## src/rtl/mips_pipe_pkg.sv

```systemverilog
// Shared types and constants for the MIPS32 pipeline hazard/forwarding logic.
// Provides forward-select codes, the zero register index and the stage shadow record.
package mips_pipe_pkg;

    localparam logic [1:0] FWD_ORIG = 2'b00;
    localparam logic [1:0] FWD_WB   = 2'b01;
    localparam logic [1:0] FWD_MEM  = 2'b10;

    localparam logic [4:0] REG_ZERO = 5'd0;

    typedef struct packed {
        logic       valid;
        logic       reg_write;
        logic       mem_read;
        logic [4:0] rd;
        logic [4:0] rs;
        logic [4:0] rt;
        logic       use_rs;
        logic       use_rt;
    } stage_info_t;

endpackage

```

## src/rtl/hazard_forward_ctrl_fwd_compare.sv

```systemverilog
// Forward-select decode for one EX operand.
// Ports: src/use_src (ID operand), ex_e/mem_e (shadow entries) -> fwd (select code).
module fwd_compare
    import mips_pipe_pkg::*;
(
    input  logic [4:0]  src,
    input  logic        use_src,
    input  stage_info_t ex_e,
    input  stage_info_t mem_e,
    output logic [1:0]  fwd
);

    logic ex_hit;
    logic mem_hit;
    logic unused_ok;

    assign ex_hit = use_src && (src != REG_ZERO) && ex_e.valid
                    && ex_e.reg_write && (ex_e.rd == src);

    assign mem_hit = use_src && (src != REG_ZERO) && mem_e.valid
                     && mem_e.reg_write && (mem_e.rd == src);

    // The younger (EX) producer holds the newer value, so it wins.
    always_comb begin
        fwd = FWD_ORIG;
        if (ex_hit) begin
            fwd = FWD_MEM;
        end else if (mem_hit) begin
            fwd = FWD_WB;
        end
    end

    assign unused_ok = ^{ex_e.mem_read, ex_e.rs, ex_e.rt,
                         ex_e.use_rs, ex_e.use_rt,
                         mem_e.mem_read, mem_e.rs, mem_e.rt,
                         mem_e.use_rs, mem_e.use_rt};

endmodule

```

## src/rtl/hazard_forward_ctrl.sv

```systemverilog
// Hazard controller for the 5-stage MIPS32 core: forwarding, load-use stall,
// branch flush and MULT/DIV occupancy. Ports: ID fields in; fwd selects and pipe controls out.
module hazard_forward_ctrl
    import mips_pipe_pkg::*;
#(
    parameter int MULDIV_CYCLES = 32
) (
    input  logic       Clk,
    input  logic       Reset_n,
    input  logic [4:0] Rs_ID,
    input  logic [4:0] Rt_ID,
    input  logic       Use_Rs_ID,
    input  logic       Use_Rt_ID,
    input  logic [4:0] Write_Reg_ID,
    input  logic       Reg_Write_ID,
    input  logic       Mem_Read_ID,
    input  logic       MulDiv_ID,
    input  logic       Branch_Taken_EX,
    output logic [1:0] Forward_A,
    output logic [1:0] Forward_B,
    output logic       PC_Write,
    output logic       IF_ID_Write,
    output logic       ID_EX_Bubble,
    output logic       IF_ID_Flush,
    output logic       MulDiv_Busy
);

    localparam int CW = $clog2(MULDIV_CYCLES);
    localparam logic [CW-1:0] CNT_LOAD = CW'(MULDIV_CYCLES - 1);

    typedef enum logic {IDLE, BUSY} md_state_t;

    md_state_t   state;
    logic [CW-1:0] cnt;
    logic        busy_q;

    stage_info_t id_info;
    stage_info_t ex_q;
    stage_info_t mem_q;
    stage_info_t wb_q;

    logic [1:0]  fwd_a_d;
    logic [1:0]  fwd_b_d;
    logic [1:0]  fwd_a_q;
    logic [1:0]  fwd_b_q;

    logic        load_use;
    logic        flush;
    logic        stall;
    logic        bubble;
    logic        enter_ex;
    logic        unused_ok;

    always_comb begin
        id_info           = '0;
        id_info.valid     = 1'b1;
        id_info.reg_write = Reg_Write_ID;
        id_info.mem_read  = Mem_Read_ID;
        id_info.rd        = Write_Reg_ID;
        id_info.rs        = Rs_ID;
        id_info.rt        = Rt_ID;
        id_info.use_rs    = Use_Rs_ID;
        id_info.use_rt    = Use_Rt_ID;
    end

    assign load_use = !busy_q && ex_q.valid && ex_q.mem_read
                      && (ex_q.rd != REG_ZERO)
                      && ((Use_Rs_ID && (ex_q.rd == Rs_ID))
                       || (Use_Rt_ID && (ex_q.rd == Rt_ID)));

    // A taken branch squashes the ID instruction, so its stall is moot.
    assign flush    = !busy_q && Branch_Taken_EX;
    assign stall    = load_use && !flush;
    assign bubble   = flush || stall;
    assign enter_ex = !busy_q && !bubble;

    assign PC_Write     = !busy_q && !stall;
    assign IF_ID_Write  = !busy_q && !stall;
    assign ID_EX_Bubble = bubble;
    assign IF_ID_Flush  = flush;
    assign MulDiv_Busy  = busy_q;
    assign Forward_A    = fwd_a_q;
    assign Forward_B    = fwd_b_q;

    fwd_compare u_fwd_a (
        .src     (Rs_ID),
        .use_src (Use_Rs_ID),
        .ex_e    (ex_q),
        .mem_e   (mem_q),
        .fwd     (fwd_a_d)
    );

    fwd_compare u_fwd_b (
        .src     (Rt_ID),
        .use_src (Use_Rt_ID),
        .ex_e    (ex_q),
        .mem_e   (mem_q),
        .fwd     (fwd_b_d)
    );

    // Shadow pipeline and registered forward selects.
    always_ff @(posedge Clk or negedge Reset_n) begin
        if (!Reset_n) begin
            ex_q    <= '0;
            mem_q   <= '0;
            wb_q    <= '0;
            fwd_a_q <= FWD_ORIG;
            fwd_b_q <= FWD_ORIG;
        end else begin
            wb_q <= mem_q;
            if (busy_q) begin
                // MULDIV owns EX; operands were latched in the first busy cycle.
                mem_q   <= '0;
                fwd_a_q <= FWD_ORIG;
                fwd_b_q <= FWD_ORIG;
            end else begin
                mem_q <= ex_q;
                if (bubble) begin
                    ex_q    <= '0;
                    fwd_a_q <= FWD_ORIG;
                    fwd_b_q <= FWD_ORIG;
                end else begin
                    ex_q    <= id_info;
                    fwd_a_q <= fwd_a_d;
                    fwd_b_q <= fwd_b_d;
                end
            end
        end
    end

    always_ff @(posedge Clk or negedge Reset_n) begin
        if (!Reset_n) begin
            state  <= IDLE;
            cnt    <= '0;
            busy_q <= 1'b0;
        end else begin
            unique case (state)
                IDLE: begin
                    if (enter_ex && MulDiv_ID) begin
                        state  <= BUSY;
                        cnt    <= CNT_LOAD;
                        busy_q <= 1'b1;
                    end
                end
                BUSY: begin
                    if (cnt == '0) begin
                        state  <= IDLE;
                        busy_q <= 1'b0;
                    end else begin
                        cnt <= cnt - 1'b1;
                    end
                end
            endcase
        end
    end

    assign unused_ok = ^wb_q;

endmodule

```

## config.mk

```make
export PLATFORM = ihp-sg13g2
export DESIGN_NAME = hazard_forward_ctrl
export DESIGN_NICKNAME = d
export VERILOG_FILES = /design/src/rtl/mips_pipe_pkg.sv /design/src/rtl/hazard_forward_ctrl_fwd_compare.sv /design/src/rtl/hazard_forward_ctrl.sv
export SDC_FILE = /design/constraint.sdc
export NUM_CORES = 1
export LEC_CHECK = 0
export BUFFER_PORTS_ARGS = -buffer_cell sg13g2_buf_4
export CORE_MARGIN = 20
export CORE_UTILIZATION = 40
export DETAILED_ROUTE_END_ITERATION = 10
export PLACE_DENSITY = 0.7
export REMOVE_ABC_BUFFERS = 1
export SYNTH_ARGS = -nofsm -noshare
export SYNTH_HDL_FRONTEND = slang
export SYNTH_SLANG_ARGS = --single-unit
```

## constraint.sdc

```tcl
create_clock -name Clk -period 3.8 [get_ports Clk]
set_clock_uncertainty 0.2 [all_clocks]
set_input_delay 0.76 -clock Clk [delete_from_list [all_inputs] [get_ports Clk]]
set_output_delay 0.76 -clock Clk [all_outputs]
set_load 0.01 [all_outputs]
```

==> key figures, run 1 <==
Synth
  – Syn Area/Cell: 16.6 um2
  – Largest area contributor in the synthesized netlist: dfrbpq_1
  – Ranking of synthesized cells by area: dfrbpq_1 (51%), xor2_1 (9.9%), o21ai_1 (7.3%), nor2b_1 (3.6%), nand2_1 (3.5%)
  – Number of synthesized register bits: 26
  – Post-Syn Area: 2500 um2
  – Syn Inst Count: 151
  – Synth top area share: 50.9%
  – Synth Warn #: 1
  – Distinct cells, synth: 23
  – Register area share after synthesis: 50.9%

Die
  – Ports: 32
  – Tapcells: 0
  – Die H: 119 um
  – Die Wd: 119 um
  – Site Rows: 20
  – Die area: 14200 um2
  – Core ar.: 5950 um2
  – Initial core utilization: 42.0%

Place
  – HPWL after DPL: 3800 um
  – PortBufs: 31
  – Global placer's final weighted congestion: 0.512

Flow run
  – Max-cap violations: 0

Global routing
  – Vias in the first global route: 1142
  – Largest net degree at the start of global routing: 9
  – GRT overflow: 0
  – Total GRT Usage: 4.60%
  – Initial antenna violation count: 0
  – First-pass GRT wire length: 7190 um

Cells and area
  – Share of layout cells above drive strength 1: 19.8%
  – ANT cells: 0
  – Fin util: 50.6%
  – NumNets Final: 215
  – Layout area overhead: 20.4%

Routing
  – Drt initial violations: 29
  – First-pass iteration count of the detailed router: 4
  – DRC Markers: 0
  – Via density: 6.01
  – Total Routed Length: 4590 um
  – Drt wl/cell: 23.9 um
  – Antenna Violating Nets Remaining: 0
  – Vias: 1154

STA
  – Period utilization: 68.8%
  – Pins over their fanout limit: 0
  – Max Slew Vio Count: 0
  – Least-Margin Pin Slew: 0.427 ns
  – Final setup viols: 0
  – Post-route minimum period: 2.62 ns
  – Slew margin rel.: 83.0%
  – Setup TNS: 0 ns
  – Hold Vio Cnt, Final: 0
  – RSZ-0062 raised after global routing: no
  – Max frequency: 382 MHz

Pwr
  – Clock power frac: 11.5%
  – P_leak: 200 nW
  – Sw Pwr: 256 uW
  – Sequential power share: 61.0%
  – Worst IR Drop VDD: 1.69 mV
  – PnR Total Power: 940 uW
  – Sw Share: 27.3%
  – Internal Power: 684 uW
  – Comb pwr share: 27.5%
  – PwrDens: 312 nW/um2

Clock network
  – Clock Latency Late Sink: 0.19 ns
  – Root buffer selected by CTS: buf_4
  – Post-CTS setup buffer count: 0
  – H-tree depth: 2
  – Clk sinks: 26
  – Total CTS buffers: 5
  – Hold_buf cts: 0
  – CTS max path bufs: 2
  – Post-CTS sizing: 0
  – CTS tree: done
  – Worst-path clk slew: 0.05 ns

Critical path
  – Endpoint type of the worst setup path: primary output
  – CP Max Fanout: 5
  – Kind of critical path: input port to primary output
  – Delay-heaviest family, CP: simple AND/OR/NAND/NOR gates
  – Worst Path Arrival: 1.66 ns
  – Number of buffers and inverters on the critical path: 2
  – Nature of the critical path startpoint: input port
  – Worst path max stage delay: 0.20 ns
  – Worst path slowest cell: nor4_2
  – Critical Path RT: 2.84 ns
  – Most frequent CP cell: buf_4
  – CP Cell Sequence: buf_4 > xor2_1 > nor4_2 > a22oi_1 > nor3_1 > or2_1 > buf_4

Min path
  – Type of the tightest min-delay check: flip-flop to flip-flop

Outcome
  – Status: complete, no violations
-- area by class of cell --
cell class,instances,area (um2)
Inverter,15,81.6
Fill cell,345,2940
Sequential cell,26,1270
Clock buffer,5,72.6
Timing Repair Buffer,39,508
Clock inverter,2,10.9
Multi-Input combinational cell,105,1060
-- metal layers --
metal / GRT usage (%) / vias up / wire length (um)
Metal1: - / 604 / -
Metal5: 0 / - / 10
Metal2: 11.6 / 517 / 2440
Metal4: 0 / 2 / 95
Metal3: 7.37 / 31 / 2040
-- power by group through the flow --
stage                     Clock, mW  Combinational, mW  Sequential, mW
final                         0.108              0.259           0.574
after global routing          0.121              0.284           0.583
after CTS                     0.113              0.259           0.573
after detailed placement          0              0.258           0.578
after global placement            0              0.246           0.575
after floorplan                   0              0.158           0.570
-- final timing paths --
check                          from            to  slack [ns]  cells after the start
hold / removal             ex_q[18]     mem_q[18]        0.09                      1
min in group asynchronous   Reset_n      ex_q[13]        0.56                      1
hold reg to reg            ex_q[18]     mem_q[18]        0.09                      1
setup / recovery           Rs_ID[0]  ID_EX_Bubble        1.18                      7
setup reg to reg           ex_q[12]      ex_q[16]        1.86                      7
max in group asynchronous   Reset_n        cnt[2]        2.30                      3
-- flip-flops by register name, summed over array words and instances, names as in the netlist --
register	count
ex_q	8
mem_q	7
cnt	5
Forward_A	2
Forward_B	2
MulDiv_Busy	1
state	1
-- layout by cell type, fill, tap and decap left out, drive strengths merged, types with 2 or more instances in the layout --
cell / n
nand2: 12
dfrbpq: 26
or2: 3
xor2: 17
a22oi: 2
o21ai: 20
nor2b: 10
inv: 17
nor3: 8
nor4: 8
nor2: 8
a21oi: 5
and2: 3
nand3: 4
buf: 44
xnor2: 2
-- cells by family after synthesis --
family,after synthesis,synth area share [%]
and+or+nand+nor,58,21.0
DFF,26,50.9
xor gates and xnor gates,19,11.0
AOI/OAI and AO/OA,28,10.5
buffers and inverters,20,6.53
-- synthesized netlist by cell type --
master	count
nand4_1	1
nor3_1	7
and2_1	3
nand2_1	12
xnor2_1	2
dfrbpq_1	26
nand2b_1	1
nor2_1	8
nor4_2	1
buf_16	1
nor4_1	7
a221oi_1	1
or2_1	3
a21oi_1	5
xor2_1	17
nor2b_1	10
inv_1	15
buf_1	3
o21ai_1	20
nor3_2	1
a22oi_1	2
buf_4	1
nand3_1	4
-- worst reg2reg max path, stage delays in order, from the launching register on --
cell      delay, ns
dfrbpq_1       0.26
xor2_1         0.12
nor4_2         0.20
a22oi_1        0.19
o21ai_1        0.40
buf_1          0.23
buf_1          0.15
o21ai_1        0.08
-- stage by stage --
step | instances | instance area (um2) | setup WS [ns] | hold WS [ns]
after floorplan | 146 | 2420 | 1.45 | 0.0586
after global placement | 185 | 2930 | 1.21 | 0.0805
after detailed placement | 185 | 2930 | 1.20 | 0.0826
after CTS | 192 | 3010 | 1.20 | 0.0967
after global routing | 192 | 3010 | 1.16 | 0.111
final | 192 | 3010 | 1.18 | 0.0935
Power figures use the tool's default switching activity.
==> inputs of run 2 (changes only) <==
Settings changed: PLACE_DENSITY 0.7 to 0.73.
Clock period 3.8 ns to 2.1 ns, I/O delays scaled along.
==> run 2 against run 1 <==
Effect of this change: cell area grew 0.78%; via count is 4.1% lower; first-iteration DRC count grew 28%; hold slack improved by 0.0033 ns; non-clock buffer count increased by 1; power is 82% higher; register-to-register slack worse by 1.5 ns; combinational power grew 85%; wire length rose by 0.65%; largest power group unchanged.
==> key figures, run 2 (same netlist as run 1, synthesis figures left out) <==
Outcome
  – Status: complete, no violations (unchanged)

Routing
  – Drt initial violations: 37 (was 29)
  – Total Routed Length: 4620 um (was 4590 um)
  – DRC Markers: 0 (unchanged)
  – Drt wl/cell: 23.9 um (about the same)
  – Antenna Violating Nets Remaining: 0 (unchanged)
  – Via density: 5.74 (was 6.01)
  – Vias: 1107 (was 1154)
  – First-pass iteration count of the detailed router: 4 (unchanged)

Cells and area
  – Reg with most FFs: ex_q (unchanged)
  – Max reg flops: 8 (unchanged)
  – Commonest non-fill, non-tap cell in the layout: buf_4 (unchanged)
  – Fillers: 348 (was 345)
  – Fin util: 51.0% (was 50.6%)
  – Commonest cells after routing, fill and taps aside: buf_4 (36), dfrbpq_1 (26), o21ai_1 (20) (unchanged)
  – Share of layout cells above drive strength 1: 20.2% (was 19.8%)
  – NumNets Final: 216 (was 215)
  – Biggest regs: ex_q (8), mem_q (7), cnt (5) (unchanged)
  – ANT cells: 0 (unchanged)
  – Layout area overhead: 21.3% (was 20.4%)

Critical path
  – Critical Path RT: 1.48 ns (was 2.84 ns)
  – Worst path max stage delay: 0.19 ns (was 0.20 ns)
  – CP Cell Sequence: buf_4 > xor2_1 > nor4_2 > a22oi_1 > nor3_1 > or2_1 > buf_4 (unchanged)
  – Worst Path Arrival: 1.29 ns (was 1.66 ns)
  – Number of buffers and inverters on the critical path: 2 (unchanged)
  – Most frequent CP cell: buf_4 (unchanged)
  – CP Max Fanout: 5 (unchanged)
  – Endpoint type of the worst setup path: primary output (unchanged)
  – Worst path slowest cell: a22oi_1 (was nor4_2)
  – Delay-heaviest family, CP: simple AND/OR/NAND/NOR gates (unchanged)
  – Kind of critical path: input port to primary output (unchanged)
  – Nature of the critical path startpoint: input port (unchanged)

Global routing
  – Largest net degree at the start of global routing: 9 (unchanged)
  – Initial antenna violation count: 0 (unchanged)
  – GRT overflow: 0 (unchanged)
  – Total GRT Usage: 4.74% (was 4.60%)
  – Vias in the first global route: 1192 (was 1142)
  – First-pass GRT wire length: 7460 um (was 7190 um)

Clock network
  – CTS tree: done (unchanged)
  – Post-CTS setup buffer count: 0 (unchanged)
  – Root buffer selected by CTS: buf_4 (unchanged)
  – CTS max path bufs: 2 (unchanged)
  – H-tree depth: 2 (unchanged)
  – Total CTS buffers: 5 (unchanged)
  – Hold_buf cts: 0 (unchanged)
  – Clock Latency Late Sink: 0.20 ns (was 0.19 ns)
  – Clk sinks: 26 (unchanged)
  – Post-CTS sizing: 0 (unchanged)
  – Worst-path clk slew: 0.04 ns (was 0.05 ns)

STA
  – Least-Margin Pin Slew: 0.395 ns (was 0.427 ns)
  – Final setup viols: 0 (unchanged)
  – Pins over their fanout limit: 0 (unchanged)
  – Final hold slack: 0.0968 ns (was 0.0935 ns)
  – Post-route minimum period: 1.91 ns
  – RSZ-0062 raised after global routing: no (unchanged)
  – Max Slew Vio Count: 0 (unchanged)
  – Setup TNS: 0 ns (unchanged)
  – Hold Vio Cnt, Final: 0 (unchanged)
  – Slew margin rel.: 84.2% (was 83.0%)
  – Period utilization: 90.9%
  – Max frequency: 524 MHz

Die
  – Die Wd: 119 um (unchanged)
  – Die H: 119 um (unchanged)
  – Ports: 32 (unchanged)
  – Initial core utilization: 42.0% (unchanged)
  – Tapcells: 0 (unchanged)
  – Die area: 14200 um2 (unchanged)
  – Core ar.: 5950 um2 (unchanged)
  – Site Rows: 20 (unchanged)

Min path
  – Type of the tightest min-delay check: flip-flop to flip-flop (unchanged)

Pwr
  – P_leak: 199 nW (was 200 nW)
  – PnR Total Power: 1.71 mW (was 940 uW)
  – Worst IR Drop VDD: 2.90 mV (was 1.69 mV)
  – PwrDens: 564 nW/um2 (was 312 nW/um2)

Place
  – HPWL after DPL: 3860 um (was 3800 um)
  – PortBufs: 31 (unchanged)
  – Global placer's final weighted congestion: 0.514 (was 0.512)

Flow run
  – Max-cap violations: 0 (unchanged)
run 2: cell count changes in the layout (fill, tap and decap cells not counted):
cell	previous run	this run
buf_8	0	1
run 2: path summary, 6_finish.rpt:
check | cells after the start | start | slack (ns) | end
worst max-delay path | 7 | Rs_ID[0] | 0.19 | ID_EX_Bubble
worst min-delay path | 2 | mem_q[18] | 0.1 | Forward_B[0]
worst max register to register | 6 | ex_q[12] | 0.40 | ex_q[15]
worst min register to register | 2 | mem_q[18] | 0.1 | Forward_B[0]
max in group asynchronous | 2 | Reset_n | 1.18 | Forward_B[0]
min in group asynchronous | 1 | Reset_n | 0.23 | cnt[1]
run 2: cell type report:
| cell class | instances | area [um2] | area share, % |
|---|---|---|---|
| Clock inverter | 2 | 10.9 | 0.359 |
| Sequential cell | 26 | 1270 | 42.0 |
| Inverter | 15 | 81.6 | 2.69 |
| Multi-Input combinational cell | 105 | 1060 | 35.0 |
| Clock buffer | 5 | 72.6 | 2.39 |
| Timing Repair Buffer | 40 | 532 | 17.5 |
run 2: report_power, final:
part | internal, mW | total [mW] | switching (mW)
sequential | 0.920 | 1.04 | 0.122
clock | 0.0908 | 0.194 | 0.103
combinational | 0.237 | 0.478 | 0.241
total | 1.25 | 1.71 | 0.465
run 2: stage by stage:
stage               setup slack (ns)  std cells  cell area [um2]
floorplan                      0.326        146             2420
global placement               0.197        186             2950
detailed placement             0.170        186             2950
CTS                            0.179        193             3030
global route                   0.117        193             3030
finish                         0.191        193             3030
run 2: layer usage:
metal   vias up  wire (um)  GRT usage, %
Metal5        -          0             0
Metal4        0         52             0
Metal3       13       2020          7.32
Metal2      485       2550          12.3
Metal1      609          -             -
run 2: worst register-to-register path: stages, from the launching register on:
cell and delay, ns:
dfrbpq_1 0.23, xor2_1 0.13, nor4_2 0.18, a22oi_1 0.19, o21ai_1 0.38, buf_1 0.19, o21ai_1 0.08
==> inputs of run 3 (changes only) <==
==> constraint.sdc (replaced) <==
create_clock -name Clk -period 2.1 [get_ports Clk]
set_clock_uncertainty 0.2 [all_clocks]
set_input_delay 0.42 -clock Clk [delete_from_list [all_inputs] [get_ports Clk]]
set_output_delay 0.42 -clock Clk [all_outputs]
set_load 0.05 [all_outputs]
==> run 3 against run 2 <==
Effect of this change: sequential power barely moved; sequential share of layout area is 0.28 points higher; global-route usage rose by 0.17 points; flip-flop and latch count unchanged; highest routed layer unchanged; critical endpoint unchanged; critical path depth is the same; count of clock-buffer cells in the layout unchanged; via count up 1.9%; die area is the same.
==> key figures, run 3 (same netlist as run 1, synthesis figures left out) <==
Flow run
  – Max-cap violations: 0 (unchanged)

Critical path
  – Endpoint type of the worst setup path: primary output (unchanged)
  – Kind of critical path: input port to primary output (unchanged)
  – Most frequent CP cell: buf_4 (unchanged)
  – Worst path max stage delay: 0.17 ns (was 0.19 ns)
  – Worst path slowest cell: nor4_2 (was a22oi_1)
  – Nature of the critical path startpoint: input port (unchanged)
  – CP Cell Sequence: buf_4 > xor2_1 > nor4_2 > a22oi_1 > nor3_1 > or2_1 > buf_4 (unchanged)
  – Worst Path Arrival: 1.27 ns (was 1.29 ns)
  – Worst Reg2Reg Path Length in Cells: 7 (was 6)
  – Critical Path RT: 1.48 ns (about the same)
  – CP Max Fanout: 4 (was 5)

Routing
  – Total Routed Length: 4810 um (was 4620 um)
  – Antenna Violating Nets Remaining: 0 (unchanged)
  – DRC Markers: 0 (unchanged)
  – Vias: 1128 (was 1107)
  – Drt initial violations: 54 (was 37)
  – Via density: 5.88 (was 5.74)
  – Drt wl/cell: 25.1 um (was 23.9 um)
  – First-pass iteration count of the detailed router: 4 (unchanged)

Cells and area
  – Biggest regs: ex_q (8), mem_q (7), cnt (5) (unchanged)
  – Area of the multi-input gates: 1060 um2 (unchanged)
  – Layout area overhead: 20.5% (was 21.3%)
  – Commonest cells after routing, fill and taps aside: buf_4 (36), dfrbpq_1 (26), o21ai_1 (20) (unchanged)
  – Seq. cell area: 1270 um2 (unchanged)
  – Commonest non-fill, non-tap cell in the layout: buf_4 (unchanged)
  – Fin util: 50.6% (was 51.0%)
  – ANT cells: 0 (unchanged)
  – Reg with most FFs: ex_q (unchanged)
  – Max reg flops: 8 (unchanged)
  – NumNets Final: 215 (was 216)
  – Share of layout cells above drive strength 1: 20.8% (was 20.2%)
  – Fillers: 347 (was 348)

Die
  – Ports: 32 (unchanged)
  – Die Wd: 119 um (unchanged)
  – Tapcells: 0 (unchanged)
  – Initial core utilization: 42.0% (unchanged)
  – Core ar.: 5950 um2 (unchanged)
  – Die H: 119 um (unchanged)
  – Die area: 14200 um2 (unchanged)
  – Site Rows: 20 (unchanged)

Clock network
  – H-tree depth: 2 (unchanged)
  – Clk sinks: 26 (unchanged)
  – Post-CTS setup buffer count: 0 (unchanged)
  – Worst-path clk slew: 0.04 ns (about the same)
  – Post-CTS sizing: 0 (unchanged)
  – Clock Latency Late Sink: 0.20 ns (about the same)
  – Hold_buf cts: 0 (unchanged)
  – CTS max path bufs: 2 (unchanged)
  – CTS tree: done (unchanged)
  – Total CTS buffers: 5 (unchanged)
  – Root buffer selected by CTS: buf_4 (unchanged)

STA
  – Least-Margin Pin Slew: 0.253 ns (was 0.395 ns)
  – RSZ-0062 raised after global routing: no (unchanged)
  – Worst setup margin: 0.213 ns (was 0.191 ns)
  – Pins over their fanout limit: 0 (unchanged)
  – Max Slew Vio Count: 0 (unchanged)
  – Period utilization: 89.9% (was 90.9%)
  – Final setup viols: 0 (unchanged)
  – Post-route minimum period: 1.89 ns (was 1.91 ns)
  – Setup TNS: 0 ns (unchanged)
  – Hold Vio Cnt, Final: 0 (unchanged)
  – Max frequency: 530 MHz (was 524 MHz)
  – Slew margin rel.: 89.9% (was 84.2%)

Global routing
  – Vias in the first global route: 1172 (was 1192)
  – Largest net degree at the start of global routing: 9 (unchanged)
  – Total GRT Usage: 4.91% (was 4.74%)
  – GRT overflow: 0 (unchanged)
  – First-pass GRT wire length: 7510 um (was 7460 um)
  – Initial antenna violation count: 0 (unchanged)

Min path
  – Type of the tightest min-delay check: flip-flop to flip-flop (unchanged)
  – Hold Path Cell Cnt: 2 (unchanged)

Outcome
  – Status: complete, no violations (unchanged)

Place
  – HPWL after DPL: 3970 um (was 3860 um)
  – PortBufs: 31 (unchanged)
  – Global placer's final weighted congestion: 0.524 (was 0.514)
  – Pre-CTS WS: 0.213 ns (was 0.170 ns)

Pwr
  – PnR Total Power: 1.76 mW (was 1.71 mW)
  – Worst IR Drop VDD: 4.30 mV (was 2.90 mV)
  – P_leak: 200 nW (was 199 nW)
  – PwrDens: 585 nW/um2 (was 564 nW/um2)
==> run 3: changes by cell type in the layout (fill, tap and decap cells not counted), sizes merged <==
cell  change
buf       -1
==> run 3: worst paths after layout <==
check | startpoint | endpoint | slack, ns
worst max-delay path | Rs_ID[1] | ID_EX_Bubble | 0.21
worst min-delay path | mem_q[19] | Forward_B[0] | 0.09
worst max register to register | ex_q[13] | ex_q[17] | 0.48
worst min register to register | mem_q[19] | Forward_B[0] | 0.09
max in group asynchronous | Reset_n | Forward_A[1] | 1.07
min in group asynchronous | Reset_n | cnt[4] | 0.23
==> run 3: power breakdown <==
group	total, mW	switching [mW]	internal, mW
Sequential	1.04	0.125	0.919
Combinational	0.520	0.292	0.227
Clock	0.197	0.106	0.0910
==> run 3: layout make-up <==
type                       instances  share of cell area [%]
clock buffer                       5                    2.41
clock inverter                     2                   0.361
inverter                          15                    2.71
multi-input combinational        105                    35.3
sequential                        26                    42.3
timing repair buffer              39                    17.0
==> run 3: through the flow <==
step	hold slack, ns	cell area, um2	instances
after floorplan	0.0586	2420	146
after global routing	0.111	3010	192
final	0.0918	3010	192
after CTS	0.0949	3010	192
after detailed placement	0.0816	2930	185
after global placement	0.0795	2930	185
==> run 3: worst max-delay path: cells and delay by family <==
kind	cells	cell delay, ns
and+or+nand+nor	3	0.41
buffers and inverters	2	0.19
AOI/OAI and AO/OA	1	0.13
xor gates and xnor gates	1	0.11
==> run 3: layer usage <==
metal	vias up	global-route usage, %	routed length, um
Metal5	-	0	0
Metal4	0	0	64
Metal3	20	7.87	2160
Metal2	502	12.3	2590
Metal1	606	-	-
